`config.mk`:
```
export PLATFORM = ihp-sg13g2
export DESIGN_NAME = rsa_decrypt_datapath_flat
export DESIGN_NICKNAME = d
export VERILOG_FILES = /design/src/rtl/rsa_decrypt_datapath_if.sv /design/src/rtl/rsa_decrypt_datapath.sv /design/src/flat_wrapper.sv
export SDC_FILE = /design/constraint.sdc
export NUM_CORES = 1
export LEC_CHECK = 0
export BUFFER_PORTS_ARGS = -buffer_cell sg13g2_buf_2
export CAP_MARGIN = 20
export CORE_UTILIZATION = 33
export DETAILED_ROUTE_END_ITERATION = 10
export PLACE_DENSITY_LB_ADDON = 0.3
export SYNTH_ARGS = -nofsm -noshare
export SYNTH_HDL_FRONTEND = slang
export SYNTH_SLANG_ARGS = --single-unit
```
`constraint.sdc`:
```
create_clock -name clk_i -period 12.8 [get_ports clk_i]
set_input_delay 1.28 -clock clk_i [delete_from_list [all_inputs] [get_ports clk_i]]
set_output_delay 1.28 -clock clk_i [all_outputs]
set_load 0.1 [all_outputs]
```
`src/rtl/rsa_decrypt_datapath_if.sv`:
```
// Start/busy/done handshake and result bus for the RSA decrypt datapath.
// The master drives start/ciphertext; the slave (datapath) returns status and result.
interface rsa_decrypt_datapath_if #(
  parameter int unsigned CW = 13,
  parameter int unsigned PW = 8
);
  logic          start;
  logic [CW-1:0] ciphertext;
  logic          busy;
  logic          done;
  logic [PW-1:0] plaintext;
  logic          pt_ovf;
  logic          err;

  modport master (
    output start, ciphertext,
    input  busy, done, plaintext, pt_ovf, err
  );

  modport slave (
    input  start, ciphertext,
    output busy, done, plaintext, pt_ovf, err
  );
endinterface

```
`src/rtl/rsa_decrypt_datapath.sv`:
```
// Toy RSA decrypt: pt = ct^D mod N by left-to-right square-and-multiply, one mod per multiply.
// Optional macro RSA_DEC_RANGE_CHECK_EN rejects ciphertext >= N with an err/done pulse.
module rsa_decrypt_datapath #(
  parameter int unsigned N     = 3233,
  parameter int unsigned D     = 2753,
  parameter int unsigned EXP_W = 12,
  parameter int unsigned CW    = 13,
  parameter int unsigned PW    = 8
) (
  input logic                  clk_i,
  input logic                  rst_ni,
  rsa_decrypt_datapath_if.slave bus
);

  localparam int unsigned IW    = (EXP_W > 1) ? $clog2(EXP_W) : 1;
  localparam int unsigned ProdW = 2 * CW;
  localparam logic [EXP_W-1:0] DExp  = EXP_W'(D);
  localparam logic [CW-1:0]    NCw   = CW'(N);
  localparam logic [ProdW-1:0] NProd = ProdW'(N);

  typedef enum logic [2:0] {StIdle, StSq, StSqMod, StMul, StMulMod} state_e;

  state_e           state_q;
  logic [CW-1:0]    acc_q;
  logic [CW-1:0]    ct_q;
  logic [ProdW-1:0] prod_q;
  logic [IW-1:0]    bit_idx_q;
  logic             busy_q;
  logic             done_q;
  logic [PW-1:0]    plaintext_q;
  logic             pt_ovf_q;
  logic             err_q;

  logic [ProdW-1:0] rem_full;
  logic [CW-1:0]    red;
  logic             end_of_bit;
  logic             last_bit;
  logic             ct_reject;

  // Constant-modulus reduction; the remainder always fits in CW bits since N < 2^CW.
  always_comb begin
    rem_full = prod_q % NProd;
    red      = rem_full[CW-1:0];
  end

  assign last_bit   = (bit_idx_q == '0);
  assign end_of_bit = ((state_q == StSqMod) && !DExp[bit_idx_q]) || (state_q == StMulMod);

`ifdef RSA_DEC_RANGE_CHECK_EN
  assign ct_reject = (bus.ciphertext >= NCw);
`else
  assign ct_reject = 1'b0;
`endif

  always_ff @(posedge clk_i or negedge rst_ni) begin
    if (!rst_ni) begin
      state_q     <= StIdle;
      acc_q       <= '0;
      ct_q        <= '0;
      prod_q      <= '0;
      bit_idx_q   <= '0;
      busy_q      <= 1'b0;
      done_q      <= 1'b0;
      plaintext_q <= '0;
      pt_ovf_q    <= 1'b0;
      err_q       <= 1'b0;
    end else begin
      done_q <= 1'b0;
      unique case (state_q)
        StIdle: begin
          if (bus.start) begin
            if (ct_reject) begin
              done_q      <= 1'b1;
              err_q       <= 1'b1;
              plaintext_q <= '0;
              pt_ovf_q    <= 1'b0;
            end else begin
              ct_q      <= bus.ciphertext;
              acc_q     <= CW'(1);
              bit_idx_q <= IW'(EXP_W - 1);
              busy_q    <= 1'b1;
              err_q     <= 1'b0;
              state_q   <= StSq;
            end
          end
        end
        StSq: begin
          prod_q  <= ProdW'(acc_q) * ProdW'(acc_q);
          state_q <= StSqMod;
        end
        StSqMod: begin
          acc_q <= red;
          if (DExp[bit_idx_q]) state_q <= StMul;
        end
        StMul: begin
          prod_q  <= ProdW'(acc_q) * ProdW'(ct_q);
          state_q <= StMulMod;
        end
        StMulMod: acc_q <= red;
        default:  state_q <= StIdle;
      endcase

      // Bit retirement shared by the square-only and square+multiply paths.
      if (end_of_bit) begin
        if (last_bit) begin
          plaintext_q <= red[PW-1:0];
          pt_ovf_q    <= |red[CW-1:PW];
          done_q      <= 1'b1;
          busy_q      <= 1'b0;
          state_q     <= StIdle;
        end else begin
          bit_idx_q <= bit_idx_q - IW'(1);
          state_q   <= StSq;
        end
      end
    end
  end

  assign bus.busy      = busy_q;
  assign bus.done      = done_q;
  assign bus.plaintext = plaintext_q;
  assign bus.pt_ovf    = pt_ovf_q;
  assign bus.err       = err_q;

endmodule

```
`src/flat_wrapper.sv`:
```
// flat-port wrapper written by rule: the top's interface ports become plain ports
module rsa_decrypt_datapath_flat 
#(
  parameter int unsigned N     = 3233,
  parameter int unsigned D     = 2753,
  parameter int unsigned EXP_W = 12,
  parameter int unsigned CW    = 13,
  parameter int unsigned PW    = 8
)
  (clk_i, rst_ni, bus_start, bus_ciphertext, bus_busy, bus_done, bus_plaintext, bus_pt_ovf, bus_err);
  rsa_decrypt_datapath_if #(.CW(CW), .PW(PW)) bus_i ();
  input logic clk_i;
  input logic rst_ni;
  input wire logic [$bits(bus_i.start)-1:0] bus_start;
  input wire logic [$bits(bus_i.ciphertext)-1:0] bus_ciphertext;
  output wire logic [$bits(bus_i.busy)-1:0] bus_busy;
  output wire logic [$bits(bus_i.done)-1:0] bus_done;
  output wire logic [$bits(bus_i.plaintext)-1:0] bus_plaintext;
  output wire logic [$bits(bus_i.pt_ovf)-1:0] bus_pt_ovf;
  output wire logic [$bits(bus_i.err)-1:0] bus_err;
  assign bus_i.start = bus_start;
  assign bus_i.ciphertext = bus_ciphertext;
  assign bus_busy = bus_i.busy;
  assign bus_done = bus_i.done;
  assign bus_plaintext = bus_i.plaintext;
  assign bus_pt_ovf = bus_i.pt_ovf;
  assign bus_err = bus_i.err;
  rsa_decrypt_datapath #(.N(N), .D(D), .EXP_W(EXP_W), .CW(CW), .PW(PW)) u_core (.clk_i(clk_i), .rst_ni(rst_ni), .bus(bus_i));
endmodule
```
Word level (Yosys, flattened, before mapping)
Memories as Yosys holds them, arrays and structs flattened.
Cells that the tools add are included.
{"block": "totals", "regBits": 70, "latchBits": 0, "ram_bits": 0, "romBits": 16, "inputBits": 16, "out_inout_bits": 12, "wordCells": 59, "memories": 1}
{"block": "classes", "n_addsub": 1, "mul": 2, "n_div": 1, "n_lt_le_gt_ge": 1, "eq_ne": 8, "n_shift": 0, "mux": 23, "bitwise": 0, "reduce_logical": 13}
{"memory": "(no name shown)", "words": 16, "word_bits": 1, "read_ports": 1, "rd_ports_with_merged_regs": 0, "wr": 0, "line": "rsa_decrypt_datapath.sv:47", "text": "assign end_of_bit = ((state_q == StSqMod) && !DExp[bit_idx_q]) || (state_q == StMulMod);"}
{"operator": "13-bit by 13-bit multiplier with 26-bit output", "count": 2}
{"operator": "26-bit case mux with 2 select lines", "count": 1}
{"operator": "26-bit by 12-bit modulo with 26-bit output, second input constant", "count": 1}
{"operator": "13-bit case mux with 2 select lines", "count": 1}
{"operator": "4-bit 2-to-1 mux", "count": 4}
{"operator": "8-bit 2-to-1 mux", "count": 2}
{"operator": "3-bit case mux with 5 select lines", "count": 1}
{"operator": "13-bit 2-to-1 mux", "count": 1}
{"operator": "1-bit 2-to-1 mux", "count": 10}
{"operator": "3-bit 2-to-1 mux", "count": 3}
{"operator": "3-bit by 2-bit == test with 1-bit output, second input constant", "count": 2}
{"operator": "3-bit by 2-bit != test with 1-bit output, second input constant", "count": 2}
{"operator": "2-bit AND reduction", "count": 3}
{"operator": "4-bit by 5-bit less-than comparator with 1-bit output, second input constant", "count": 1}
{"operator": "5-bit OR reduction", "count": 1}
{"operator": "4-bit zero test", "count": 1}
{"operator": "2-bit nonzero test", "count": 2}
{"operator": "4-bit by 1-bit subtractor with 4-bit output, second input constant", "count": 1}
{"operator": "3-bit by 1-bit == test with 1-bit output, second input constant", "count": 1}
{"operator": "3-bit == test, second input constant", "count": 1}
{"operator": "3-bit zero test", "count": 1}
{"operator": "3-bit AND reduction", "count": 1}
{"operator": "2-bit by 1-bit != test with 1-bit output, second input constant", "count": 1}
{"operator": "2-bit != test, second input constant", "count": 1}
{"operator": "other kinds (4)", "count": 4}

Longest topological paths before layout
Gate-level depths: netlist of the first run.
{"block": "depth", "depth_word": 7, "mapped_depth": 88, "ltp_nobuf": 50}

Worst setup path before layout of the first run
Ideal clock, no wire load.
{"block": "synth_timing", "path_type": "reg2reg", "startpoint": "register u_core.prod_q[25]", "endpoint": "register u_core.plaintext_q[3] (netlist: u_core.bus.plaintext[3])", "setup_ps": 122, "arrival_ps": 8806, "required_time_ps": 12678, "slack_ps": 3872, "stages_incl_launch_ff": 87, "path_buffers": 36, "synth_period_minus_slack_ps": 8928, "path_cell_list": "dfrbpq_1 buf_8 nand2_1 buf_4 or4_1 buf_4 or2_1 buf_4 nor2b_1 a221oi_1 xor2_1 buf_4 a221oi_1 buf_4 nand2_2 a221oi_1 buf_4 o21ai_1 (+51 left out) buf_4 nand3b_1 mux2_1 a21o_1 o21ai_1 buf_1 nor2_1 buf_4 mux2_2 a221oi_1 buf_2 nand3b_1 buf_4 a21o_2 buf_8 a21o_1 nand4_1 nand3_1"}
{"block": "synth_between", "elab_chain_len": 3}
{"item": "from (decl)", "line": "rsa_decrypt_datapath.sv:26", "text": "logic [ProdW-1:0] prod_q;"}
{"item": "from (signal assigned)", "line": "rsa_decrypt_datapath.sv:88", "text": "prod_q <= ProdW'(acc_q) * ProdW'(acc_q);"}
{"item": "from (signal assigned)", "line": "rsa_decrypt_datapath.sv:96", "text": "prod_q <= ProdW'(acc_q) * ProdW'(ct_q);"}
{"item": "26-bit by 12-bit modulo with 26-bit output", "line": "rsa_decrypt_datapath.sv:42", "text": "rem_full = prod_q % NProd;"}
{"item": "8-bit 2-to-1 mux", "line": "rsa_decrypt_datapath.sv:105", "text": "if (last_bit) begin"}
{"item": "8-bit 2-to-1 mux", "line": "rsa_decrypt_datapath.sv:104", "text": "if (end_of_bit) begin"}
{"item": "to (signal assigned)", "line": "rsa_decrypt_datapath.sv:106", "text": "plaintext_q <= red[PW-1:0];"}
{"item": "to (decl)", "line": "rsa_decrypt_datapath.sv:30", "text": "logic [PW-1:0] plaintext_q;"}
Every way passes these cells. The select of a mux whose other input is x is not followed.
A chain may end at the register's enable or synchronous reset.

Worst setup path after layout of the first run
{"block": "layout_timing", "startpoint": "register u_core.prod_q[15]", "endpoint": "register u_core.acc_q[5]"}
{"block": "layout_between", "elab_chain_len": 2}
{"item": "26-bit by 12-bit modulo with 26-bit output", "line": "rsa_decrypt_datapath.sv:42"}
{"item": "13-bit case mux with 2 select lines", "line": "rsa_decrypt_datapath.sv:69", "text": "unique case (state_q)"}
{"item": "to (signal assigned)", "line": "rsa_decrypt_datapath.sv:92", "text": "acc_q <= red;"}
{"item": "to (signal assigned)", "line": "rsa_decrypt_datapath.sv:99", "text": "StMulMod: acc_q <= red;"}
{"item": "to (decl)", "line": "rsa_decrypt_datapath.sv:24", "text": "logic [CW-1:0] acc_q;"}
Every way passes these cells.

==> run metrics, run 1 <==
# Taps=0; insertion delay to the later sink of the worst-skew pair=240 ps; failing checks=max-fanout violations; Die Ht=between 300 and 400 um; max-cap violation count=0; hold crit path type=register to register; Clock Tree Buf Depth=2; top-count cell post-synth=nand2_1; CP Launch Type=register; clk root buf=buf_16; cell accounting for the most synthesized area=xnor2_1; Post-Syn Nets=3,520; Metal3 Wirelength=~40 mm; minimum clock period after layout=11,660 ps; CTS tree=built; CP Capture Type=register; wl on Metal2=41.8 mm; Core Rows=89; Metal4 WL=2.85 mm; die outline width=374 um; drt wl/cell=25.2 um; first-pass GRT wire length=133 mm; fillers=7,947; run status=complete, but fails checks; via count=~22,000; Placer Congestion=slightly below 0.5; die area=140,000 um^2; synth top area cells=xnor2_1, nand2_1, o21ai_1; Hold Violations, Final=0; Syn-to-layout area delta=-3.34%; highest clock rate=85.8 MHz; Final ANT Viol Nets=0; Mean Syn Cell Area=10.8 um^2; hold depth=2; Iteration-0 DRC Markers=1,168; layout cell share with drive strength beyond 1=0.0342; DRC=0; Reg2Reg Setup Slack=1140 ps; HPWL Detailed=70.6 mm; total gr overflow=0; RSZ-0062 raised after global routing=false; crit-path max FO=8; Final Max Slew Viols=0; area of the mapped netlist=38,000 um^2; r2r endpoint=u_core.acc_q[5]; critical path type=register to register; final setup TNS=0 ps; prevailing post-synth register cell=dfrbpq_1; DRT Wirelength=84.6 mm; number of CTS-inserted buffers=17; Most common cell on crit path=a221oi_1; placed cell area=approximately 36,000 um^2; IO Count=28; max-fanout violation count=1; Critical Path RT=about 13,000 ps; H-tree Lvls=4; vias in the first global route=21,306; max_slew headroom=0.710; crit path max-delay cell type=a221oi_1; PortBufs=26; Pre-Repair DR Iteration Count=5; Post-synth top cells=nand2_1, o21ai_1, xnor2_1, nor2_1, a21oi_1; Syn. warnings=1; Synth cell types=42; Initial Utilization=0.333; Slew @ Worst Pin=727 ps; r2r startpoint=u_core.prod_q[15]; nets=roughly 3,400; vias per cell=6.59; Reg clk slew, reported paths=30 ps; clock sinks=69; Core ar.=114,000 um^2; largest net degree at the start of global routing=17; r2r worst-path depth=55; setup violators final=0; final worst-path cycle share=0.911; initial antenna violation count=0; Seq cells post-synth=69; fin area=36,700 um^2; Synth Instances=3,504; ant diodes=0; Critical Path AT=roughly 12,000 ps; HP Start=u_core.prod_q[21]; sequential element share of the synthesized area=0.0890; post-synth top area share=0.136; worst stage delay on the critical path=350 ps; Util after Layout=0.322; Hold Path End=u_core.prod_q[21]; Tot GR Track Use=0.0767; Clock Skews=23.7 ps
[stage by stage]
step | std cells | hold slack (ps) | worst slack [ps]
final | 3359 | 283 | 1140
after global routing | 3359 | 296 | 10.7
after CTS | 3341 | 289 | 559
after detailed placement | 3313 | 280 | 594
after global placement | 3313 | 278 | 1070
after floorplan | 3504 | 291 | 3870
[layout make-up]
cell class	instances	area, um^2	share of cell area
Multi-Input combinational cell	2926	30200	0.823
Timing Repair Buffer	221	1660	0.0452
Tie cell	1	7.26	0.000198
Inverter	114	626	0.0170
Clock inverter	11	59.9	0.00163
Sequential cell	69	3380	0.0920
Clock buffer	17	771	0.0210
[metal layers]
| layer | part of all wire | vias up | track usage |
|---|---|---|---|
| Metal5 | 0.0025 | - | 0.000662 |
| Metal4 | 0.034 | 14 | 0.00183 |
| Metal3 | 0.47 | 486 | 0.132 |
| Metal2 | 0.49 | 10158 | 0.176 |
| Metal1 | - | 11487 | - |
[cells in the final DEF, fill, tap and decap left out, types with 11 or more instances in the layout]
master and instances:
nand2_1 513, o21ai_1 380, xnor2_1 357, nor2_1 276
a21oi_1 242, buf_1 189, xor2_1 139, inv_1 122
and2_1 110, a21o_1 100, nand3_1 92, nand2b_1 84
a221oi_1 83, or2_1 73, dfrbpq_1 69, a22oi_1 65
nor3_1 63, mux2_1 60, nor2b_1 50, nand4_1 41
buf_2 32, nand3b_1 31, nor4_1 29, a21oi_2 24
and3_1 23, or4_1 21, buf_16 17, or3_1 16
and4_1 15, nor3_2 11
[worst max path at each step]
stage / from / end / slack, ps
detailed placement: u_core.prod_q[18] / u_core.acc_q[5] / 590
finish: u_core.prod_q[15] / u_core.acc_q[5] / 1140
CTS: u_core.prod_q[18] / u_core.acc_q[5] / 560
floorplan: u_core.prod_q[25] / u_core.bus.plaintext[3] / 3870
global route: u_core.prod_q[15] / u_core.acc_q[4] / 10
global placement: u_core.prod_q[18] / u_core.bus.plaintext[5] / 1070
[worst max-delay path, delay by kind of cell (launching register included)]
| family | cells | cell delay (ps) |
|---|---|---|
| AO/OA/AOI/OAI | 29 | 6110 |
| AND/OR/NAND/NOR | 16 | 3230 |
| buffers and inverters | 5 | 860 |
| XOR/XNOR | 3 | 640 |
| multiplexers | 2 | 480 |
| flip-flops | 1 | 190 |
[cells by family (layout without fill, tap and decap cells)]
| logic type | after synthesis | after routing | share of synthesized area |
|---|---|---|---|
| AO/OA/AOI/OAI | 898 | 898 | 0.243 |
| XOR/XNOR | 496 | 496 | 0.189 |
| buffers and inverters | 508 | 363 | 0.115 |
| flip-flops | 69 | 69 | 0.0890 |
| multiplexers | 62 | 62 | 0.0297 |
| other | 1 | 1 | 0.000191 |
| AND/OR/NAND/NOR | 1470 | 1470 | 0.333 |
[timing repair]
item	4_1_cts	5_1_grt
setup buffers	0	18
resized for setup	0	0
hold buffers	0	0
endpoints found under the setup margin	0	21
[state kept, by name, summed over array words and instances, names as in the netlist]
register / cells
u_core.acc_q: 12
u_core.bit_idx_q: 4
u_core.bus.busy: 1
u_core.bus.done: 1
u_core.bus.plaintext: 8
u_core.bus.pt_ovf: 1
u_core.ct_q: 13
u_core.prod_q: 26
u_core.state_q: 3
Power of run 1 is left out: the tool's default activity adds up to more than one toggle a clock period on the data nets, which glitch-free logic cannot reach.
==> run 2: changes to the inputs <==
- PLACE_DENSITY_LB_ADDON: 0.3 -> 0.1
==> run 2 against run 1 <==
The run still ends with max-fanout violations unresolved. Setup slack lost 210 ps. Maximum frequency shrank 1.8%. Cell area grew 0.19%. Sequential share of layout area is essentially flat. Register-to-register slack lost 210 ps. Via count grew 1.3%. Critical endpoint is now u_core.bus.pt_ovf. Largest cell class unchanged.
==> run metrics, run 2 (synthesized netlist as in run 1, its figures left out) <==
Core Rows=89 (unchanged); initial antenna violation count=0 (unchanged); CTS Hold Bufs=0 (unchanged); hold depth=1 (-1); Most common cell on crit path=o21ai_1; Critical Path RT=12,940 ps (+40 ps); Hold Violations, Final=0 (unchanged); Tot GR Track Use=0.0830 (+0.00633); critical path type=register to register; Final Max Slew Viols=0 (unchanged); die outline width=374 um (unchanged); worst stage delay on the critical path=330 ps (-20 ps); CP Launch Type=register; most frequent cells in the layout=nand2_1, o21ai_1, xnor2_1; IO Count=28 (unchanged); Clock Tree Buf Depth=2 (unchanged); insertion delay to the later sink of the worst-skew pair=250 ps (about the same); Iteration-0 DRC Markers=1,357 (+16%); failing checks=max-fanout violations; Clock Skews=35.6 ps (+11.9 ps); via count=22,432 (+1.3%); H-tree Lvls=4 (unchanged); fin area=36,800 um^2 (+0.19%); largest net degree at the start of global routing=17 (unchanged); DRT Wirelength=91.3 mm (+8.0%); Hold Path End=u_core.prod_q[25]; PortBufs=26 (unchanged); Critical Path AT=12,000 ps (+240 ps); fillers=7,973 (+0.33%); hold crit path type=register to register; number of flip-flops in the largest register=26 (unchanged); # Taps=0 (unchanged); drt wl/cell=27.1 um (+7.8%); Placer Congestion=0.464 (-5.1%); r2r endpoint=u_core.bus.pt_ovf; max-fanout violation count=1 (unchanged); CP Capture Type=register; vias in the first global route=21,690 (+1.8%); max_slew headroom=0.795 (+0.0846); Final ANT Viol Nets=0 (unchanged); number of CTS-inserted buffers=17 (unchanged); nets=3,373 (+0.21%); Reg2Reg Setup Slack=930 ps (-210 ps); CTS tree=built; placed cells=3,314 (+0.030%); HP Start=u_core.prod_q[25]; crit-path max FO=8 (unchanged); top flop regs=u_core.prod_q x26, u_core.ct_q x13, u_core.acc_q x12; Die Ht=374 um (unchanged); placed cell area=35,800 um^2 (about the same); Util after Layout=0.323 (+0.000605); r2r worst-path depth=56 (+1.8%); Syn-to-layout area delta=-3.16%; post-route insts no fill=3,366 (+0.21%); clock sinks=69 (unchanged); layout cell share with drive strength beyond 1=0.0345 (+0.000226); Pre-Repair DR Iteration Count=5 (unchanged); Reg clk slew, reported paths=30 ps (about the same); Min Hold Slack=266 ps (-17.5 ps); ant diodes=0 (unchanged); Slew @ Worst Pin=515 ps (-212 ps); total gr overflow=0 (unchanged); most common cell after layout, fill and taps aside=nand2_1; critical path startpoint=u_core.prod_q[16]; die area=140,000 um^2 (unchanged); r2r startpoint=u_core.prod_q[16]; Reg area=3380 um^2 (unchanged); max-cap violation count=0 (unchanged); clk root buf=buf_16; Multi-input gate area=30,200 um^2 (about the same); Reg with most FFs=u_core.prod_q; highest clock rate=84.3 MHz (-1.8%); Core ar.=114,000 um^2 (unchanged); DRC=0 (unchanged); final worst-path cycle share=0.927 (+0.0163); Initial Utilization=0.333 (unchanged); vias per cell=6.66 (+1.1%); first-pass GRT wire length=141 mm (+6.6%); crit path max-delay cell type=a221oi_1; run status=complete, but fails checks; HPWL Detailed=76.0 mm (+7.6%); minimum clock period after layout=11,870 ps (+208 ps); setup violators final=0 (unchanged)
run 2: changes by cell type in the layout (fill, tap and decap cells not counted):
| cell | delta |
|---|---|
| buf_1 | +7 |
| buf_2 | -2 |
| buf_4 | +2 |
| nor3_1 | -1 |
| nor3_2 | +1 |
run 2: worst max-delay path, delay by kind of cell (launching register included):
| kind | cells | cell delay [ps] |
|---|---|---|
| AO/OA/AOI/OAI | 31 | 6390 |
| buffers and inverters | 6 | 1020 |
| flip-flops | 1 | 200 |
| multiplexers | 5 | 1070 |
| AND/OR/NAND/NOR | 14 | 3080 |
run 2: worst max-delay path by stage:
stage                                    to  slack, ps  cells past startpoint
floorplan           u_core.bus.plaintext[3]       3870                     86
CTS                       u_core.bus.pt_ovf        430                     54
detailed placement        u_core.bus.pt_ovf        450                     54
global placement          u_core.bus.pt_ovf       1060                     53
global route              u_core.bus.pt_ovf        -20                     56
finish                    u_core.bus.pt_ovf        930                     56
run 2: routing by layer:
layer   track usage  up-vias  wire, um
Metal3        0.135      480     40700
Metal2        0.203    10454     48200
Metal1            -    11494         -
Metal4     0.000780        4      2400
Metal5            0        -        44
run 2: final cells by class:
class                           count  area share
Clock buffer                       17      0.0210
Clock inverter                     11     0.00163
Inverter                          114      0.0170
Multi-Input combinational cell   2926       0.822
Sequential cell                    69      0.0918
Tie cell                            1    0.000197
Timing Repair Buffer              228      0.0468
run 2: repair_timing:
action,4_1_cts,5_1_grt
gates resized for setup,0,1
endpoints found under the setup margin,0,21
setup buffers,0,24
run 2: stage by stage:
stage / TNS [ps] / setup slack [ps]
finish: 0 / 933
global route: -25.8 / -21.6
CTS: 0 / 431
detailed placement: 0 / 454
global placement: 0 / 1060
floorplan: 0 / 3870
Power of run 2 is left out for the same reason.
==> run 3: changes to the inputs <==
- ABC_AREA: unset -> 1
==> run 3 against run 2 <==
The run still ends with max-fanout violations unresolved. Non-clock buffer count is 86 lower. Hold slack improved by 19 ps. Die area down 22%. Register-to-register slack improved by 290 ps. Critical endpoint is now u_core.acc_q[2].
==> run metrics, run 3 <==
number of flip-flops in the largest register=26 (unchanged); vias in the first global route=15,201 (-30%); prevailing post-synth register cell=dfrbpq_1; most common cell after layout, fill and taps aside=nand2_1; Hold Violations, Final=0 (unchanged); hold depth=2 (+1); hold crit path type=register to register; # Taps=0 (unchanged); ant diodes=0 (unchanged); post-synthesis mux area share=0.00948 (-0.0202); Clock Tree Buf Depth=2 (unchanged); first-pass GRT wire length=94.8 mm (-33%); nets=2,744 (-19%); Synth cell types=40 (-4.8%); Most common cell on crit path=nand2_2; Seq cells post-synth=69 (unchanged); via count=15,142 (-32%); final worst-path cycle share=0.904 (-0.0228); Mean Syn Cell Area=10.7 um^2 (-1.4%); Tot GR Track Use=0.0720 (-0.0110); clk root buf=buf_16; critical path type=register to register; run status=complete, but fails checks; largest family of logic cells by synthesized area=simple AND/OR/NAND/NOR gates; H-tree Lvls=4 (unchanged); sequential element share of the synthesized area=0.118 (+0.0288); initial antenna violation count=0 (unchanged); Critical Path RT=12,880 ps (-60 ps); Syn. warnings=1 (unchanged); Reg2Reg Setup Slack=1220 ps (+290 ps); Placer Congestion=0.460 (-0.78%); minimum clock period after layout=11,580 ps (-292 ps); Slew @ Worst Pin=735 ps (+220 ps); Post-synth top cells=nand2_1, inv_1, xnor2_1, xor2_1, nor2_1; area of the mapped netlist=28,700 um^2 (-24%); Critical Path AT=11,660 ps (-340 ps); CTS tree=built; die outline width=330 um (-12%); xor-xnor portion of the synthesized cell area=0.254 (+0.0645); most frequent cells in the layout=nand2_1, inv_1, xnor2_1; worst stage delay on the critical path=210 ps (-120 ps); CP Capture Type=register; r2r worst-path depth=139 (+150%); Reg clk slew, reported paths=30 ps (about the same); fin area=29,100 um^2 (-21%); failing checks=max-fanout violations; Metal3 Wirelength=25.3 mm (-38%); Synth Instances=2,683 (-23%); largest net degree at the start of global routing=17 (unchanged); DRT Wirelength=59.4 mm (-35%); post-synthesis compound-gate area fraction=0.126 (-0.117); synth top area cells=nand2_1, xnor2_1, xor2_1; HPWL Detailed=51.2 mm (-33%); Core ar.=85,600 um^2 (-25%); total gr overflow=0 (unchanged); CP Launch Type=register; highest clock rate=86.4 MHz (+2.5%); Pre-Repair DR Iteration Count=4 (-1); r2r startpoint=u_core.prod_q[16]; Clock Skews=15.0 ps (-20.6 ps); clock sinks=69 (unchanged); cell accounting for the most synthesized area=nand2_1; post-synth top area share=0.129 (-0.00687); DRC=0 (unchanged); IO Count=28 (unchanged); Syn-to-layout area delta=1.45%; top flop regs=u_core.prod_q x26, u_core.ct_q x13, u_core.acc_q x12; Final Max Slew Viols=0 (unchanged); max_slew headroom=0.707 (-0.0876); setup violators final=0 (unchanged); CTS Hold Bufs=0 (unchanged); die area=109,000 um^2 (-22%); PortBufs=26 (unchanged); Iteration-0 DRC Markers=682 (-50%); Reg with most FFs=u_core.prod_q; fillers=6,015 (-25%); top-count cell post-synth=nand2_1; Initial Utilization=0.335 (+0.00174); placed cell area=28,000 um^2 (-22%); max-fanout violation count=1 (unchanged); insertion delay to the later sink of the worst-skew pair=230 ps (-20 ps); r2r endpoint=u_core.acc_q[2]; HP Start=u_core.bus.busy; Die Ht=330 um (-12%); Min Hold Slack=285 ps (+18.8 ps); wl on Metal2=33.4 mm (-31%); crit-path max FO=8 (unchanged); Final ANT Viol Nets=0 (unchanged); drt wl/cell=21.7 um (-20%); Core Rows=77 (-13%); Metal4 WL=760 um (-68%); layout cell share with drive strength beyond 1=0.0943 (+0.0598); area share of and/or/nand/nor cells after synthesis=0.372 (+0.0391); Hold Path End=u_core.bus.busy; vias per cell=5.53 (-17%); number of CTS-inserted buffers=17 (unchanged); Post-Syn Nets=2,699 (-23%); crit path max-delay cell type=dfrbpq_1; max-cap violation count=0 (unchanged)
[run 3: per-stage QoR]
stage	setup TNS, ps	std cells	util	setup WS (ps)
2_1_floorplan	0	2683	-	2540
4_1_cts	0	2705	0.337	255
3_3_place_gp	0	2677	0.327	1020
3_5_place_dp	0	2677	0.327	244
6_report	0	2737	0.340	1220
5_1_grt	-120	2737	0.340	-43.0
[run 3: timing repair]
action	in CTS	in global routing
gates resized for setup	0	14
setup buffers	0	32
endpoints found under the setup margin	0	21
[run 3: worst max path at each step]
stage | from | end | slack, ps | cells past startpoint
2_1_floorplan | u_core.prod_q[16] | u_core.bus.plaintext[2] | 2540 | 149
3_3_place_gp | u_core.prod_q[16] | u_core.acc_q[9] | 1020 | 135
3_5_place_dp | u_core.prod_q[16] | u_core.acc_q[2] | 240 | 138
4_1_cts | u_core.prod_q[16] | u_core.acc_q[9] | 250 | 136
5_1_grt | u_core.prod_q[16] | u_core.acc_q[2] | -40 | 141
6_report | u_core.prod_q[16] | u_core.acc_q[2] | 1220 | 139
[run 3: area by class of cell]
| class | count | area (um^2) | share of cell area |
|---|---|---|---|
| clock inverter | 11 | 59.9 | 0.00206 |
| inverter | 336 | 1910 | 0.0655 |
| tie | 1 | 7.26 | 0.000249 |
| sequential | 69 | 3380 | 0.116 |
| multi-input combinational | 2161 | 21900 | 0.751 |
| clock buffer | 17 | 771 | 0.0265 |
| timing repair buffer | 142 | 1110 | 0.0382 |
[run 3: cell families after synthesis]
logic type             Yosys count
XOR/XNOR                       502
multiplexers                    15
AND/OR/NAND/NOR               1274
flip-flops                      69
other                            1
AO/OA/AOI/OAI                  370
buffers and inverters          452
[run 3: routing by layer]
layer   vias up  track usage  share of wire
Metal1     8418            -              -
Metal2     6582        0.176           0.56
Metal3      140        0.117           0.43
Metal4        2    0.0000779          0.013
Metal5        -            0       0.000067
[run 3: critical path, delay by kind of cell (launching register included)]
kind                      cells  cell delay, ps
AOI/OAI and AO/OA             3             250
xor gates and xnor gates      5             690
buffers and inverters        12            1240
DFF                           1             210
and+or+nand+nor             119            9000
Power of run 3 is left out for the same reason.
